`src/rtl/fhe_op_sequencer_if.sv`:
```
// fhe_op_sequencer_if
//   Connects instruction issue and the FHE datapath to fhe_op_sequencer.
//   The interface carries no polynomial data, only control.
//   Signal groups:
//     instr_*      : instruction offer. valid/ready handshake, with mode,
//                    four source indices, two destination indices and a tag.
//     fu_stall     : back-pressure from the functional units.
//     uop_*        : micro-op step strobe, kind, half, inverse flag and sources.
//     wb*_en/idx   : writeback strobes and destination indices.
//     done*, err_* : completion pulse with tag, and the illegal-mode pulse.
//     busy, fifo_count : occupancy status.
//   Modports:
//     master : the issuer/datapath side (the testbench).
//     slave  : the sequencer side.
interface fhe_op_sequencer_if #(
    parameter int REG_NPOLY  = 16,
    parameter int FIFO_DEPTH = 4,
    parameter int TAG_W      = 4
);
    localparam int IDX_W = $clog2(REG_NPOLY);
    localparam int CNT_W = $clog2(FIFO_DEPTH) + 1;

    logic             instr_valid;
    logic             instr_ready;
    logic [2:0]       instr_mode;
    logic [IDX_W-1:0] instr_src0;
    logic [IDX_W-1:0] instr_src1;
    logic [IDX_W-1:0] instr_src2;
    logic [IDX_W-1:0] instr_src3;
    logic [IDX_W-1:0] instr_dst0;
    logic [IDX_W-1:0] instr_dst1;
    logic [TAG_W-1:0] instr_tag;
    logic             fu_stall;
    logic             uop_valid;
    logic [2:0]       uop_kind;
    logic             uop_half;
    logic             uop_inverse;
    logic [IDX_W-1:0] uop_src0;
    logic [IDX_W-1:0] uop_src1;
    logic [IDX_W-1:0] uop_src2;
    logic [IDX_W-1:0] uop_src3;
    logic             wb0_en;
    logic             wb1_en;
    logic [IDX_W-1:0] wb_idx0;
    logic [IDX_W-1:0] wb_idx1;
    logic             done;
    logic [TAG_W-1:0] done_tag;
    logic             err_illegal;
    logic             busy;
    logic [CNT_W-1:0] fifo_count;

    modport master (
        output instr_valid, instr_mode, instr_src0, instr_src1, instr_src2, instr_src3,
               instr_dst0, instr_dst1, instr_tag, fu_stall,
        input  instr_ready, uop_valid, uop_kind, uop_half, uop_inverse,
               uop_src0, uop_src1, uop_src2, uop_src3,
               wb0_en, wb1_en, wb_idx0, wb_idx1, done, done_tag, err_illegal,
               busy, fifo_count
    );

    modport slave (
        input  instr_valid, instr_mode, instr_src0, instr_src1, instr_src2, instr_src3,
               instr_dst0, instr_dst1, instr_tag, fu_stall,
        output instr_ready, uop_valid, uop_kind, uop_half, uop_inverse,
               uop_src0, uop_src1, uop_src2, uop_src3,
               wb0_en, wb1_en, wb_idx0, wb_idx1, done, done_tag, err_illegal,
               busy, fifo_count
    );
endinterface

```
`src/rtl/fhe_op_sequencer.sv`:
```
// fhe_op_sequencer
//   Queues FHE instructions in a small FIFO and expands each one into a
//   cycle-timed micro-op stream for the regfile/functional-unit datapath.
//   The stream is made of ADD, TWIST, NTT, MUL, INTT and UNTWIST steps, with
//   writeback, done and tag signalling. The block is control only.
//   Ports:
//     clk   : rising-edge clock.
//     reset : asynchronous, active-low reset.
//     bus   : fhe_op_sequencer_if slave modport. It carries the instruction
//             handshake, stall, micro-op, writeback, completion and status
//             signals.
module fhe_op_sequencer #(
    parameter int REG_NPOLY  = 16,
    parameter int FIFO_DEPTH = 4,
    parameter int NTT_LAT    = 4,
    parameter int TAG_W      = 4
) (
    input logic               clk,
    input logic               reset,
    fhe_op_sequencer_if.slave bus
);
    localparam int IDX_W = $clog2(REG_NPOLY);
    localparam int PTR_W = $clog2(FIFO_DEPTH);
    localparam int CNT_W = $clog2(FIFO_DEPTH) + 1;
    localparam int CYC_W = (NTT_LAT > 1) ? $clog2(NTT_LAT) : 1;

    localparam logic [CYC_W-1:0] NTT_LAST      = CYC_W'(NTT_LAT - 1);
    localparam logic [CNT_W-1:0] DEPTH_C       = CNT_W'(FIFO_DEPTH);
    localparam logic [3:0]       MUL_LAST_STEP = 4'd9;
    localparam logic [3:0]       UNTWIST0_STEP = 4'd4;

    localparam logic [2:0] MODE_CC_ADD = 3'd1;
    localparam logic [2:0] MODE_CP_ADD = 3'd2;
    localparam logic [2:0] MODE_CP_MUL = 3'd3;
    localparam logic [2:0] KIND_ADD    = 3'd0;
    localparam logic [2:0] KIND_NONE   = 3'd7;
    localparam logic [2:0] SUB_NTT     = 3'd1;
    localparam logic [2:0] SUB_INTT    = 3'd3;

    typedef enum logic {IDLE = 1'b0, EXEC = 1'b1} state_e;

    typedef struct packed {
        logic [2:0]       mode;
        logic [IDX_W-1:0] src0;
        logic [IDX_W-1:0] src1;
        logic [IDX_W-1:0] src2;
        logic [IDX_W-1:0] src3;
        logic [IDX_W-1:0] dst0;
        logic [IDX_W-1:0] dst1;
        logic [TAG_W-1:0] tag;
    } entry_t;

    // CT_PT_MUL runs ten steps, five per ciphertext half. This function
    // gives the position within the half:
    // 0 TWIST, 1 NTT, 2 MUL, 3 INTT, 4 UNTWIST.
    function automatic logic [2:0] mul_sub(input logic [3:0] step);
        if (step >= 4'd5) begin
            return 3'(step - 4'd5);
        end
        return step[2:0];
    endfunction

    // NTT and INTT steps last NTT_LAT cycles. Every other step lasts one cycle.
    function automatic logic [CYC_W-1:0] mul_last_cyc(input logic [2:0] sub);
        return ((sub == SUB_NTT) || (sub == SUB_INTT)) ? NTT_LAST : '0;
    endfunction

    entry_t           fifo_q [FIFO_DEPTH];
    logic [PTR_W-1:0] wr_ptr_q, wr_ptr_d;
    logic [PTR_W-1:0] rd_ptr_q, rd_ptr_d;
    logic [CNT_W-1:0] count_q, count_d;
    state_e           state_q, state_d;
    logic [3:0]       step_q, step_d;
    logic [CYC_W-1:0] cyc_q, cyc_d;
    entry_t           cur_q, cur_d;

    entry_t           in_entry;
    logic             ready, push, pop, exec, adv;
    logic             is_add, is_mul, is_ill;
    logic [2:0]       sub;
    logic [CYC_W-1:0] last_cyc;
    logic             step_end, prog_end;
    logic [2:0]       kind;

    assign in_entry = '{mode: bus.instr_mode, src0: bus.instr_src0, src1: bus.instr_src1,
                        src2: bus.instr_src2, src3: bus.instr_src3, dst0: bus.instr_dst0,
                        dst1: bus.instr_dst1, tag: bus.instr_tag};

    // Readiness depends only on the registered count. A pop in the same
    // cycle does not make room early.
    assign ready = (count_q < DEPTH_C);

    always_comb begin
        is_add   = (cur_q.mode == MODE_CC_ADD) || (cur_q.mode == MODE_CP_ADD);
        is_mul   = (cur_q.mode == MODE_CP_MUL);
        is_ill   = cur_q.mode[2];
        sub      = mul_sub(step_q);
        last_cyc = is_mul ? mul_last_cyc(sub) : '0;
        step_end = (cyc_q == last_cyc);
        prog_end = step_end && (is_mul ? (step_q == MUL_LAST_STEP) : 1'b1);
        exec     = (state_q == EXEC);
        adv      = exec && !bus.fu_stall;
        push     = bus.instr_valid && ready;
        // Pop when idle, or on the final cycle of the program. The final
        // cycle case gives back-to-back execution with no bubble. A stall
        // freezes the pop in both cases.
        pop      = !bus.fu_stall && (count_q != '0) && (!exec || prog_end);

        kind = KIND_NONE;
        if (exec && is_add) begin
            kind = KIND_ADD;
        end else if (exec && is_mul) begin
            kind = 3'(sub + 3'd1);
        end

        state_d  = state_q;
        step_d   = step_q;
        cyc_d    = cyc_q;
        cur_d    = cur_q;
        wr_ptr_d = push ? wr_ptr_q + PTR_W'(1) : wr_ptr_q;
        rd_ptr_d = pop ? rd_ptr_q + PTR_W'(1) : rd_ptr_q;
        count_d  = count_q;
        if (push && !pop) begin
            count_d = count_q + CNT_W'(1);
        end else if (pop && !push) begin
            count_d = count_q - CNT_W'(1);
        end

        if (pop) begin
            state_d = EXEC;
            step_d  = '0;
            cyc_d   = '0;
            cur_d   = fifo_q[rd_ptr_q];
        end else if (adv) begin
            if (prog_end) begin
                state_d = IDLE;
                step_d  = '0;
                cyc_d   = '0;
            end else if (step_end) begin
                step_d = step_q + 4'd1;
                cyc_d  = '0;
            end else begin
                cyc_d = cyc_q + CYC_W'(1);
            end
        end
    end

    always_ff @(posedge clk or negedge reset) begin
        if (!reset) begin
            state_q  <= IDLE;
            step_q   <= '0;
            cyc_q    <= '0;
            cur_q    <= '0;
            wr_ptr_q <= '0;
            rd_ptr_q <= '0;
            count_q  <= '0;
        end else begin
            state_q  <= state_d;
            step_q   <= step_d;
            cyc_q    <= cyc_d;
            cur_q    <= cur_d;
            wr_ptr_q <= wr_ptr_d;
            rd_ptr_q <= rd_ptr_d;
            count_q  <= count_d;
        end
    end

    // FIFO storage holds only data. Validity is tracked by the pointers and
    // the count, so the storage needs no reset.
    always_ff @(posedge clk) begin
        if (push) begin
            fifo_q[wr_ptr_q] <= in_entry;
        end
    end

    // Strobes are gated by the stall. kind, half and inverse stay steady for
    // the whole step, including stalled cycles.
    assign bus.instr_ready = ready;
    assign bus.uop_valid   = adv && (cyc_q == '0) && (is_add || is_mul);
    assign bus.uop_kind    = kind;
    assign bus.uop_half    = exec && is_mul && (step_q >= 4'd5);
    assign bus.uop_inverse = exec && is_mul && (sub == SUB_INTT);
    assign bus.uop_src0    = cur_q.src0;
    assign bus.uop_src1    = cur_q.src1;
    assign bus.uop_src2    = cur_q.src2;
    assign bus.uop_src3    = cur_q.src3;
    assign bus.wb0_en      = adv && ((is_add && prog_end) ||
                                     (is_mul && (step_q == UNTWIST0_STEP) && step_end));
    assign bus.wb1_en      = adv && (is_add || is_mul) && prog_end;
    assign bus.wb_idx0     = cur_q.dst0;
    assign bus.wb_idx1     = cur_q.dst1;
    assign bus.done        = adv && prog_end;
    assign bus.done_tag    = (adv && prog_end) ? cur_q.tag : '0;
    assign bus.err_illegal = adv && is_ill;
    assign bus.busy        = exec || (count_q != '0);
    assign bus.fifo_count  = count_q;
endmodule

```
`src/flat_wrapper.sv`:
```
// flat-port wrapper written by rule: the top's interface ports become plain ports
module fhe_op_sequencer_flat 
#(
    parameter int REG_NPOLY  = 16,
    parameter int FIFO_DEPTH = 4,
    parameter int NTT_LAT    = 4,
    parameter int TAG_W      = 4
)
  (clk, reset, bus_instr_valid, bus_instr_mode, bus_instr_src0, bus_instr_src1, bus_instr_src2, bus_instr_src3, bus_instr_dst0, bus_instr_dst1, bus_instr_tag, bus_fu_stall, bus_instr_ready, bus_uop_valid, bus_uop_kind, bus_uop_half, bus_uop_inverse, bus_uop_src0, bus_uop_src1, bus_uop_src2, bus_uop_src3, bus_wb0_en, bus_wb1_en, bus_wb_idx0, bus_wb_idx1, bus_done, bus_done_tag, bus_err_illegal, bus_busy, bus_fifo_count);
  fhe_op_sequencer_if #(.REG_NPOLY(REG_NPOLY), .FIFO_DEPTH(FIFO_DEPTH), .TAG_W(TAG_W)) bus_i ();
  input logic clk;
  input logic reset;
  input wire logic [$bits(bus_i.instr_valid)-1:0] bus_instr_valid;
  input wire logic [$bits(bus_i.instr_mode)-1:0] bus_instr_mode;
  input wire logic [$bits(bus_i.instr_src0)-1:0] bus_instr_src0;
  input wire logic [$bits(bus_i.instr_src1)-1:0] bus_instr_src1;
  input wire logic [$bits(bus_i.instr_src2)-1:0] bus_instr_src2;
  input wire logic [$bits(bus_i.instr_src3)-1:0] bus_instr_src3;
  input wire logic [$bits(bus_i.instr_dst0)-1:0] bus_instr_dst0;
  input wire logic [$bits(bus_i.instr_dst1)-1:0] bus_instr_dst1;
  input wire logic [$bits(bus_i.instr_tag)-1:0] bus_instr_tag;
  input wire logic [$bits(bus_i.fu_stall)-1:0] bus_fu_stall;
  output wire logic [$bits(bus_i.instr_ready)-1:0] bus_instr_ready;
  output wire logic [$bits(bus_i.uop_valid)-1:0] bus_uop_valid;
  output wire logic [$bits(bus_i.uop_kind)-1:0] bus_uop_kind;
  output wire logic [$bits(bus_i.uop_half)-1:0] bus_uop_half;
  output wire logic [$bits(bus_i.uop_inverse)-1:0] bus_uop_inverse;
  output wire logic [$bits(bus_i.uop_src0)-1:0] bus_uop_src0;
  output wire logic [$bits(bus_i.uop_src1)-1:0] bus_uop_src1;
  output wire logic [$bits(bus_i.uop_src2)-1:0] bus_uop_src2;
  output wire logic [$bits(bus_i.uop_src3)-1:0] bus_uop_src3;
  output wire logic [$bits(bus_i.wb0_en)-1:0] bus_wb0_en;
  output wire logic [$bits(bus_i.wb1_en)-1:0] bus_wb1_en;
  output wire logic [$bits(bus_i.wb_idx0)-1:0] bus_wb_idx0;
  output wire logic [$bits(bus_i.wb_idx1)-1:0] bus_wb_idx1;
  output wire logic [$bits(bus_i.done)-1:0] bus_done;
  output wire logic [$bits(bus_i.done_tag)-1:0] bus_done_tag;
  output wire logic [$bits(bus_i.err_illegal)-1:0] bus_err_illegal;
  output wire logic [$bits(bus_i.busy)-1:0] bus_busy;
  output wire logic [$bits(bus_i.fifo_count)-1:0] bus_fifo_count;
  assign bus_i.instr_valid = bus_instr_valid;
  assign bus_i.instr_mode = bus_instr_mode;
  assign bus_i.instr_src0 = bus_instr_src0;
  assign bus_i.instr_src1 = bus_instr_src1;
  assign bus_i.instr_src2 = bus_instr_src2;
  assign bus_i.instr_src3 = bus_instr_src3;
  assign bus_i.instr_dst0 = bus_instr_dst0;
  assign bus_i.instr_dst1 = bus_instr_dst1;
  assign bus_i.instr_tag = bus_instr_tag;
  assign bus_i.fu_stall = bus_fu_stall;
  assign bus_instr_ready = bus_i.instr_ready;
  assign bus_uop_valid = bus_i.uop_valid;
  assign bus_uop_kind = bus_i.uop_kind;
  assign bus_uop_half = bus_i.uop_half;
  assign bus_uop_inverse = bus_i.uop_inverse;
  assign bus_uop_src0 = bus_i.uop_src0;
  assign bus_uop_src1 = bus_i.uop_src1;
  assign bus_uop_src2 = bus_i.uop_src2;
  assign bus_uop_src3 = bus_i.uop_src3;
  assign bus_wb0_en = bus_i.wb0_en;
  assign bus_wb1_en = bus_i.wb1_en;
  assign bus_wb_idx0 = bus_i.wb_idx0;
  assign bus_wb_idx1 = bus_i.wb_idx1;
  assign bus_done = bus_i.done;
  assign bus_done_tag = bus_i.done_tag;
  assign bus_err_illegal = bus_i.err_illegal;
  assign bus_busy = bus_i.busy;
  assign bus_fifo_count = bus_i.fifo_count;
  fhe_op_sequencer #(.REG_NPOLY(REG_NPOLY), .FIFO_DEPTH(FIFO_DEPTH), .NTT_LAT(NTT_LAT), .TAG_W(TAG_W)) u_core (.clk(clk), .reset(reset), .bus(bus_i));
endmodule
```
`config.mk`:
```
export PLATFORM = ihp-sg13g2
export DESIGN_NAME = fhe_op_sequencer_flat
export DESIGN_NICKNAME = d
export VERILOG_FILES = /design/src/rtl/fhe_op_sequencer_if.sv /design/src/rtl/fhe_op_sequencer.sv /design/src/flat_wrapper.sv
export SDC_FILE = /design/constraint.sdc
export NUM_CORES = 1
export LEC_CHECK = 0
export ABC_AREA = 1
export BUFFER_PORTS_ARGS = -buffer_cell sg13g2_buf_2
export CELL_PAD_IN_SITES_DETAIL_PLACEMENT = 1
export CELL_PAD_IN_SITES_GLOBAL_PLACEMENT = 2
export CORE_ASPECT_RATIO = 0.8
export CORE_MARGIN = 22
export CORE_UTILIZATION = 42
export DETAILED_ROUTE_END_ITERATION = 6
export GPL_TIMING_DRIVEN = 0
export PLACE_DENSITY_LB_ADDON = 0.05
export SYNTH_ARGS = -nofsm -noshare
export SYNTH_HDL_FRONTEND = slang
export SYNTH_SLANG_ARGS = --single-unit
```
`constraint.sdc`:
```
create_clock -name clk -period 2.3 [get_ports clk]
set_clock_uncertainty 0.1 [all_clocks]
set_input_delay 0.69 -clock clk [delete_from_list [all_inputs] [get_ports clk]]
set_output_delay 0.69 -clock clk [all_outputs]
set_load 0.02 [all_outputs]
```
==> results of run 1 <==
-- placed cells by master (no fill, tap or decap) --
cell type,instances
o21ai_1,227
dfrbpq_1,165
buf_1,146
nand2_1,142
tiehi,124
inv_1,99
buf_2,78
nor2_1,52
a21oi_1,47
buf_8,38
mux2_1,24
buf_16,16
nor2_2,10
nand2_2,8
nand3_1,8
nor3_1,6
dfrbpq_2,4
nor2b_2,3
inv_2,3
nor3_2,3
a21oi_2,3
buf_4,3
xnor2_1,3
nand4_1,2
and2_1,2
xor2_1,2
inv_4,1
a21o_1,1
nand3b_1,1
-- cell type report --
| type | count | share of cell area |
|---|---|---|
| sequential | 169 | 0.458 |
| multi-input combinational | 544 | 0.272 |
| clock buffer | 49 | 0.0830 |
| timing repair buffer | 154 | 0.0730 |
| tie | 124 | 0.0497 |
| buffer | 78 | 0.0335 |
| inverter | 94 | 0.0289 |
| clock inverter | 9 | 0.00270 |
-- worst reg2reg max path: stages (launching register included) --
cell and delay, ps:
dfrbpq_2 210, nor2_2 110, nor2_2 50, nor2_2 80
inv_2 50, nor2_2 70, nand3_1 110, nand3_1 90
buf_1 110, nand2_2 50, nand2_2 70, buf_8 90
buf_2 150, buf_4 160, buf_2 190, mux2_1 210
-- per-layer routing --
layer   vias to the layer above  GRT usage  share of wire
Metal5                        -          0         0.0013
Metal4                        5    0.00297          0.016
Metal3                       74      0.148           0.47
Metal2                     2943      0.197           0.51
Metal1                     3556          -              -
-- worst min-delay path by stage --
stage                                    start  slack (ps)  depth (start not counted)                   end
final                     u_core.fifo_q[2][21]         190                          2  u_core.fifo_q[2][21]
after global routing       u_core.fifo_q[1][3]         200                          2   u_core.fifo_q[1][3]
after CTS                  u_core.fifo_q[2][6]         190                          2   u_core.fifo_q[2][6]
after detailed placement   u_core.fifo_q[1][3]         180                          2   u_core.fifo_q[1][3]
after global placement     u_core.fifo_q[2][1]         180                          2   u_core.fifo_q[2][1]
after floorplan            u_core.fifo_q[1][0]         170                          2   u_core.fifo_q[1][0]
-- power groups by stage --
stage | clock network, W | registers, W | logic [W]
6_report | 0.00305 | 0.00627 | 0.00374
5_1_grt | 0.00321 | 0.00636 | 0.00422
4_1_cts | 0.00308 | 0.00627 | 0.00374
3_5_place_dp | 0 | 0.00629 | 0.00366
3_3_place_gp | 0 | 0.00626 | 0.00342
2_1_floorplan | 0 | 0.00619 | 0.00237
-- cell families after synthesis --
logic type | count (synthesis) | synth area share
AOI/OAI and AO/OA | 278 | 0.177
and+or+nand+nor | 237 | 0.128
buffers and inverters | 173 | 0.0798
DFF | 169 | 0.579
muxes | 24 | 0.0305
xor gates and xnor gates | 5 | 0.00508
other | 1 | 0.000508
-- through the flow --
stage / setup slack [ps] / hold slack (ps) / cell area, um2 / utilization
after global placement: 61.5 / 178 / 15900 / 0.475
final: -53.8 / 187 / 18100 / 0.541
after detailed placement: -12.6 / 181 / 16300 / 0.487
after floorplan: 169 / 168 / 15200 / -
after CTS: -80.8 / 189 / 18000 / 0.538
after global routing: -165 / 201 / 18100 / 0.541
-- timing repair --
item	4_1_cts	5_1_grt
gates resized for setup	14	15
endpoints found under the hold margin	0	0
endpoints found under the setup margin	13	19
setup buffers	14	9
pin swaps	7	9
==> run metrics, run 1 <==
clk slew on worst S/H paths 30 ps; Internal Pwr Total slightly above 0.009 W; max-cap check violation count 0; Comb pwr share 0.286; Initial Util 0.427; first-pass GRT wire length 51.4 mm; Die ar. 52300 um2; non-filler cells, final ~1200; Post-DP HPWL between 20 and 30 mm; critical path depth in cells 12; CP Data Required Time around 1500 ps; launch instance of the worst register-to-register path u_core.step_q[1]; gr ovfl total 0; core area between 30000 and 40000 um2; drc violations 0; HP Class register to register; buffers and inverters on the worst path 2; die height 209 um; setup TNS -117 ps; status complete, but fails checks; CTS H-tree lvls 5; CTS tree built; sequential share of the synthesized area 0.579; Crit path arrival time between 1500 and 2000 ps; Ys Warns 1; Antenna Cells 0; Synth top area share 0.579; library cells used by synthesis 25; Rel. slew slack 0.841; Hold Fails Final Rpt 0; layout net count 1249; fin crit period between 2000 and 2500 ps; Slowest-stage cell, CP dfrbpq_2; clock root cell buf_8; CP Launch Point u_core.step_q[1]; Cells after Synth 887; count leader, synth o21ai_1; pin count of the biggest net entering global routing 17; DRT iter0 DRCs between 200 and 250; period utilisation layout 1.02; Post-synth top cells 227 x o21ai_1, 169 x dfrbpq_1, 145 x nand2_1; wire length on Metal2 approximately 17 mm; clk buf depth 3; max incr delay on CP 210 ps; vias per inst between 5 and 6; multi-input logic area around 4900 um2; Largest Register u_core.fifo_q; Critical Path Source Type register; cell mode on critical path nor2_2; Tot Pwr ~0.013 W; critical path class register to primary output; FF+latch area about 8300 um2; synthesized cell area ~14000 um2; CP Cell Sequence nor2_2, nor2_2, nor2_2, inv_2, nor2_2, nand2_2, nand2_2, nand3_1, nor2_2, nand3_1, o21ai_1, buf_2; Sw Ratio 0.285; Avg Inst Size Synth 16.1 um2; clk sinks 169; TritonCTS buffer count just under 50; Max Slew Vio Count 0; RSZ-0062 raised after global routing yes; FF-to-FF path depth 15; Setup crit end bus_wb0_en; DR WL Metal3 approximately 16 mm; maximum fanout along the worst path 5; leakage dissipation about 960 nW; Fill cells between 2000 and 2500; biggest regs u_core.fifo_q: 124 flops, u_core.cur_q: 7 flops; Placed Instances ~1100; drt wl/cell 27.4 um; # IOs 78; GRT Resource Usage Total 0.0858; max frequency roughly 420 MHz; final wirelength between 30 and 40 mm; Seq pwr share 0.480; Final Wtd Congestion 0.486; synthesis-stage register bit count roughly 170; delay-heaviest family, CP simple AND/OR/NAND/NOR gates; pins over their fanout limit 1; synth top area cells dfrbpq_1 58%, o21ai_1 14%, nand2_1 7.4%, buf_1 3.7%, inv_1 3.6%; share of cells above drive strength 1 0.139; VDD IR max about 0.0078 V; Clock power frac 0.233; Setup-failing EPs final 6; worst reg-to-reg setup slack roughly 280 ps; Antenna Nets Post-Route 0; DR pass1 iterations 4; failing checks max-fanout violations, negative setup slack; hold buffers post-CTS 0; Worst R2R End u_core.bus.uop_src1[3]; via count 6578; wire length on Metal4 roughly 530 um; area grow syn2layout 26.7%; Clk Latency, worst-skew pair roughly 380 ps; port bufs 77; Net Sw Power about 0.0037 W; Setup WS post-layout -53.8 ps; Chip Width around 250 um; vias in the first global route roughly 7200; max reg flops roughly 120; Pwr per Cell Area roughly 720 nW/um2; initial antenna violation count 0; # rows between 40 and 50; ys flop type dfrbpq_1; Setup crit end kind primary output; Worst Tran Pin Value 400 ps; area leader, netlist dfrbpq_1; well tap count 0
No activity file was read; power rests on OpenSTA's default activity.
==> run 2, diff against run 1 <==
GPL_TIMING_DRIVEN = unset   (was 0)
==> run 2 against run 1 <==
Compared with the run above:
- the run still ends with max-fanout violations, negative setup slack unresolved
- clock-buffer cell count stayed put
- worst hold slack barely moved
- setup slack better by 52 ps
- via count is 5.8% lower
- sequential share of layout area is 1.1 points higher
- critical endpoint unchanged
- highest routed layer is now Metal4
==> run metrics, run 2 (synthesized netlist as in run 1, its figures left out) <==
status complete, but fails checks; failing checks max-fanout violations, negative setup slack; layout net count 1199 (-4.0%); hold_sp u_core.fifo_q[1][30]; final wirelength 27.9 mm (-17%); Metal2 Track Usage GR 0.171 (-0.0261); non-filler cells, final 1171 (-4.1%); Rel. slew slack 0.889 (+0.0483); Die ar. 52300 um2 (unchanged); Antenna Nets Post-Route 0 (unchanged); fin crit period 2300 ps (-52.0 ps); area grow syn2layout 23.7%; CTS H-tree lvls 5 (unchanged); Setup-failing EPs final 1 (-5); Worst Hold Depth 2 (unchanged); Setup WS post-layout -1.81 ps (+52.0 ps); maximum fanout along the worst path 3 (-2); # IOs 78 (unchanged); clock root cell buf_8; leakage dissipation 984 nW (+2.9%); Chip Width 250 um (unchanged); core area 33500 um2 (unchanged); DP Worst Slack 84.3 ps (+96.9 ps); Hold Path Sink u_core.fifo_q[1][30]; most frequent cells in the layout 227 x o21ai_1, 165 x dfrbpq_1, 143 x nand2_1; Setup crit end kind primary output; Max Slew Vio Count 0 (unchanged); Global Route Metal4 Usage 0 (-0.00297); Worst Tran Pin Value 279 ps (-121 ps); HP Class register to register; critical path class register to primary output; Slowest-stage cell, CP dfrbpq_2; Initial Util 0.427 (unchanged); Crit path arrival time 1510 ps (-50 ps); GRT Max-Usage Layer Metal2; Critical Path Source Type register; max reg flops 124 (unchanged); share of cells above drive strength 1 0.143 (+0.00424); max incr delay on CP 190 ps (-20 ps); first-pass GRT wire length 44.6 mm (-13%); Placed Instances 1097 (-4.1%); TritonCTS buffer count 49 (unchanged); Antenna Cells 0 (unchanged); Post-DP HPWL 21.1 mm (-17%); CP Cell Sequence nor2_2, nor2b_2, nor2b_2, nor2b_2, nor2_2, nand2_2, nand2_2, nand3_1, nor2_2, nand3_1, o21ai_1, buf_2; drt wl/cell 23.8 um (-13%); via count 6195 (-5.8%); FF-to-FF path depth 17 (+2); die height 209 um (unchanged); biggest regs u_core.fifo_q: 124 flops, u_core.cur_q: 7 flops; drc violations 0 (unchanged); pin count of the biggest net entering global routing 17 (unchanged); CP Data Required Time 1510 ps (about the same); CTS tree built; # rows 43 (unchanged); RSZ-0062 raised after global routing yes; DR pass1 iterations 4 (unchanged); vias per inst 5.29 (-1.8%); GR Layer Usage Metal3 0.122 (-0.0264); Pwr per Cell Area 715 nW/um2 (-0.84%); clk slew on worst S/H paths 30 ps (about the same); delay-heaviest family, CP simple AND/OR/NAND/NOR gates; pins over their fanout limit 1 (unchanged); clk sinks 169 (unchanged); Fill cells 2258 (-0.044%); VDD IR max 0.00813 V (+4.3%); buffers and inverters on the worst path 1 (-1); well tap count 0 (unchanged); vias in the first global route 6894 (-4.7%); Clk Latency, worst-skew pair 370 ps (about the same); worst reg-to-reg setup slack 370 ps (+90 ps); Core Util, Final 0.528 (-0.0127); critical path depth in cells 12 (unchanged); DRT iter0 DRCs 227 (-8.8%); GRT Resource Usage Total 0.0719 (-0.0138); hold_ws 187 ps (-0.287 ps); max frequency 434 MHz (+2.3%); max-cap check violation count 0 (unchanged); initial antenna violation count 0 (unchanged); port bufs 77 (unchanged); Hold Fails Final Rpt 0 (unchanged); launch instance of the worst register-to-register path u_core.step_q[0]; Largest Register u_core.fifo_q; Final Wtd Congestion 0.490 (+0.74%); gr ovfl total 0 (unchanged); most common cell after layout, fill and taps aside o21ai_1; clk buf depth 3 (unchanged); period utilisation layout 1.00 (-0.0226); Worst R2R End u_core.bus.fifo_count[2]
## run 2: worst min-delay path: stages (launching register included)
cell and delay, ps:
dfrbpq_1 170, nand2_1 40, o21ai_1 40
## run 2: timing repair
action	4_1_cts	5_1_grt
pin swaps	5	8
setup buffers	10	7
endpoints found under the setup margin	7	8
hold buffers	0	0
resized for setup	12	6
## run 2: power by group
| part | internal (W) | switching, W |
|---|---|---|
| Combinational | 0.00128 | 0.00199 |
| Clock | 0.00207 | 0.000976 |
| Sequential | 0.00585 | 0.000468 |
| Total | 0.00920 | 0.00344 |
## run 2: worst max path at each step
stage,startpoint,endpoint,slack (ps)
finish,u_core.step_q[0],bus_wb0_en,-2
global route,u_core.step_q[0],bus_done_tag[0],-120
CTS,u_core.step_q[1],bus_wb0_en,0.03
detailed placement,bus_fu_stall,bus_done_tag[2],80
global placement,bus_fu_stall,bus_done_tag[2],120
floorplan,bus_fu_stall,bus_done_tag[0],170
## run 2: layer usage
| layer | up-vias | routed length (um) |
|---|---|---|
| Metal5 | - | 0 |
| Metal1 | 3449 | - |
| Metal2 | 2721 | 15200 |
| Metal4 | 0 | 107 |
| Metal3 | 25 | 12600 |
## run 2: cell type report
class	count	area (um2)	area share
sequential	169	8290	0.469
inverter	94	523	0.0295
multi-input combinational	544	4900	0.277
clock buffer	49	1500	0.0850
clock inverter	9	49.0	0.00277
timing repair buffer	182	1520	0.0861
tie	124	900	0.0509
## run 2: per-stage QoR
| stage | instance area [um2] | power [W] | setup TNS (ps) |
|---|---|---|---|
| detailed placement | 15900 | 0.00960 | 0 |
| floorplan | 15200 | 0.00855 | 0 |
| global placement | 15900 | 0.00948 | 0 |
| CTS | 17600 | 0.0127 | 0 |
| finish | 17700 | 0.0126 | -1.81 |
| global route | 17700 | 0.0134 | -834 |
==> run 3, diff against run 2 <==
TNS_END_PERCENT = 1   (was unset)
==> run 3 against run 2 <==
Compared with the run above:
- global-route usage did not move
- register-to-register slack barely moved
- core utilization fell by 0.11 points
- final cell count fell by 0.17%
- cell area fell by 0.21%
- non-clock buffer count fell by 2
- combinational power barely moved
- the run ends with max-fanout violations unresolved
- via count did not move
- die area did not move
- maximum frequency rose by 0.73%
==> run metrics, run 3 (synthesized netlist as in run 1, its figures left out) <==
max frequency 438 MHz (+0.73%); max reg flops 124 (unchanged); drc violations 0 (unchanged); # rows 43 (unchanged); Setup-failing EPs final 0 (-1); GRT Resource Usage Total 0.0719 (unchanged); worst reg-to-reg setup slack 380 ps (about the same); maximum fanout along the worst path 3 (unchanged); leakage dissipation 987 nW (+0.26%); Die ar. 52300 um2 (unchanged); drt wl/cell 23.8 um (about the same); TritonCTS buffer count 49 (unchanged); share of cells above drive strength 1 0.142 (-0.00147); clk buf depth 3 (unchanged); clk slew on worst S/H paths 30 ps (about the same); HP Class register to register; Chip Width 250 um (unchanged); buffers and inverters on the worst path 1 (unchanged); clock root cell buf_8; vias per inst 5.30 (+0.17%); vias in the first global route 6894 (unchanged); biggest regs u_core.fifo_q: 124 flops, u_core.cur_q: 7 flops; port bufs 77 (unchanged); Largest Register u_core.fifo_q; DR WL Metal3 12.6 mm (about the same); most common cell after layout, fill and taps aside o21ai_1; Critical Path Source Type register; period utilisation layout 0.994 (-0.00724); initial antenna violation count 0 (unchanged); status complete, but fails checks; core area 33500 um2 (unchanged); Slowest-stage cell, CP dfrbpq_2; failing checks max-fanout violations; RSZ-0062 raised after global routing yes; Final Wtd Congestion 0.490 (unchanged); VDD IR max 0.00810 V (-0.38%); fin crit period 2290 ps (-16.7 ps); pin count of the biggest net entering global routing 17 (unchanged); die height 209 um (unchanged); Hold Fails Final Rpt 0 (unchanged); Clk Latency, worst-skew pair 370 ps (about the same); Area after DPL 15900 um2 (unchanged); Rel. slew slack 0.884 (-0.00515); CP Cell Sequence nor2_2, nor2b_2, nor2b_2, nor2b_2, nor2_2, nand2_2, nand2_2, nand3_1, nor2_2, nand3_1, o21ai_1, buf_2; critical path class register to primary output; Tot Pwr 0.0126 W (-0.10%); area grow syn2layout 23.5%; DRT iter0 DRCs 231 (+1.8%); CTS H-tree lvls 5 (unchanged); wire length on Metal2 15.2 mm (-0.31%); Post-DP HPWL 21.1 mm (unchanged); # IOs 78 (unchanged); delay-heaviest family, CP simple AND/OR/NAND/NOR gates; hold buffers post-CTS 0 (unchanged); Max Slew Vio Count 0 (unchanged); Pwr per Cell Area 715 nW/um2 (+0.10%); DR pass1 iterations 4 (unchanged); Antenna Nets Post-Route 0 (unchanged); final instance area 17700 um2 (-0.21%); Worst Tran Pin Value 291 ps (+12.9 ps); CTS tree built; via count 6195 (unchanged); gr ovfl total 0 (unchanged); max incr delay on CP 190 ps (about the same); most frequent cells in the layout 227 x o21ai_1, 165 x dfrbpq_1, 143 x nand2_1; max-cap check violation count 0 (unchanged); Antenna Cells 0 (unchanged); CP Data Required Time 1510 ps (about the same); Initial Util 0.427 (unchanged); Crit path arrival time 1500 ps (about the same); final wirelength 27.9 mm (-0.18%); pins over their fanout limit 1 (unchanged); wire length on Metal4 99 um (-7.5%); Setup crit end kind primary output; first-pass GRT wire length 44.6 mm (unchanged); well tap count 0 (unchanged); layout net count 1197 (-0.17%); clk sinks 169 (unchanged)
## run 3: cell types whose count changed in the layout (fill, tap and decap cells not counted), sizes merged
cell / before / now
buf: 231 / 229
## run 3: report_power, final
| group | internal [W] | switching (W) | total, W |
|---|---|---|---|
| clock network | 0.00207 | 0.000976 | 0.00305 |
| registers | 0.00585 | 0.000468 | 0.00631 |
| logic | 0.00127 | 0.00199 | 0.00326 |
| total | 0.00919 | 0.00343 | 0.0126 |
## run 3: what timing repair did
action	in CTS	in global routing
gates resized for setup	12	2
endpoints found under the setup margin	7	8
hold endpoints to repair	0	0
pin swaps	5	5
setup buffers	10	4
## run 3: stage by stage
step	cells	setup WS [ps]	util	setup TNS, ps	hold WS (ps)
after global routing	1169	-109	0.527	-762	196
after global placement	1097	124	0.477	0	177
after detailed placement	1097	84.3	0.477	0	182
final	1169	14.8	0.527	0	187
after floorplan	1010	169	-	0	168
after CTS	1165	0.0330	0.526	0	191
## run 3: area by class of cell
type / count / area, um2
repair buffers: 180 / 1490
flip-flops and latches: 169 / 8290
clock buffers: 49 / 1500
tie cells: 124 / 900
inverters: 94 / 517
fillers: 2258 / 15800
clock inverters: 9 / 49.0
multi-input cells: 544 / 4900
## run 3: final timing paths
kind	startpoint	to	cells after the start
max	u_core.step_q[0]	bus_wb0_en	12
min	u_core.fifo_q[0][11]	u_core.fifo_q[0][11]	2
max reg2reg	u_core.step_q[0]	u_core.bus.fifo_count[2]	17
min reg2reg	u_core.fifo_q[0][11]	u_core.fifo_q[0][11]	2
max in group asynchronous	reset	u_core.cur_q[2]	3
min in group asynchronous	reset	u_core.bus.fifo_count[0]	1
## run 3: routing by layer
layer / part of all wire / track usage
Metal2: 0.54 / 0.171
Metal3: 0.45 / 0.122
Metal4: 0.0036 / 0
Metal5: 0 / 0
## run 3: worst min-delay path: cells and delay by family, from the launching register on
family             cells  cell delay [ps]
AOI/OAI and AO/OA      1               40
DFF                    1              170
and+or+nand+nor        1               40
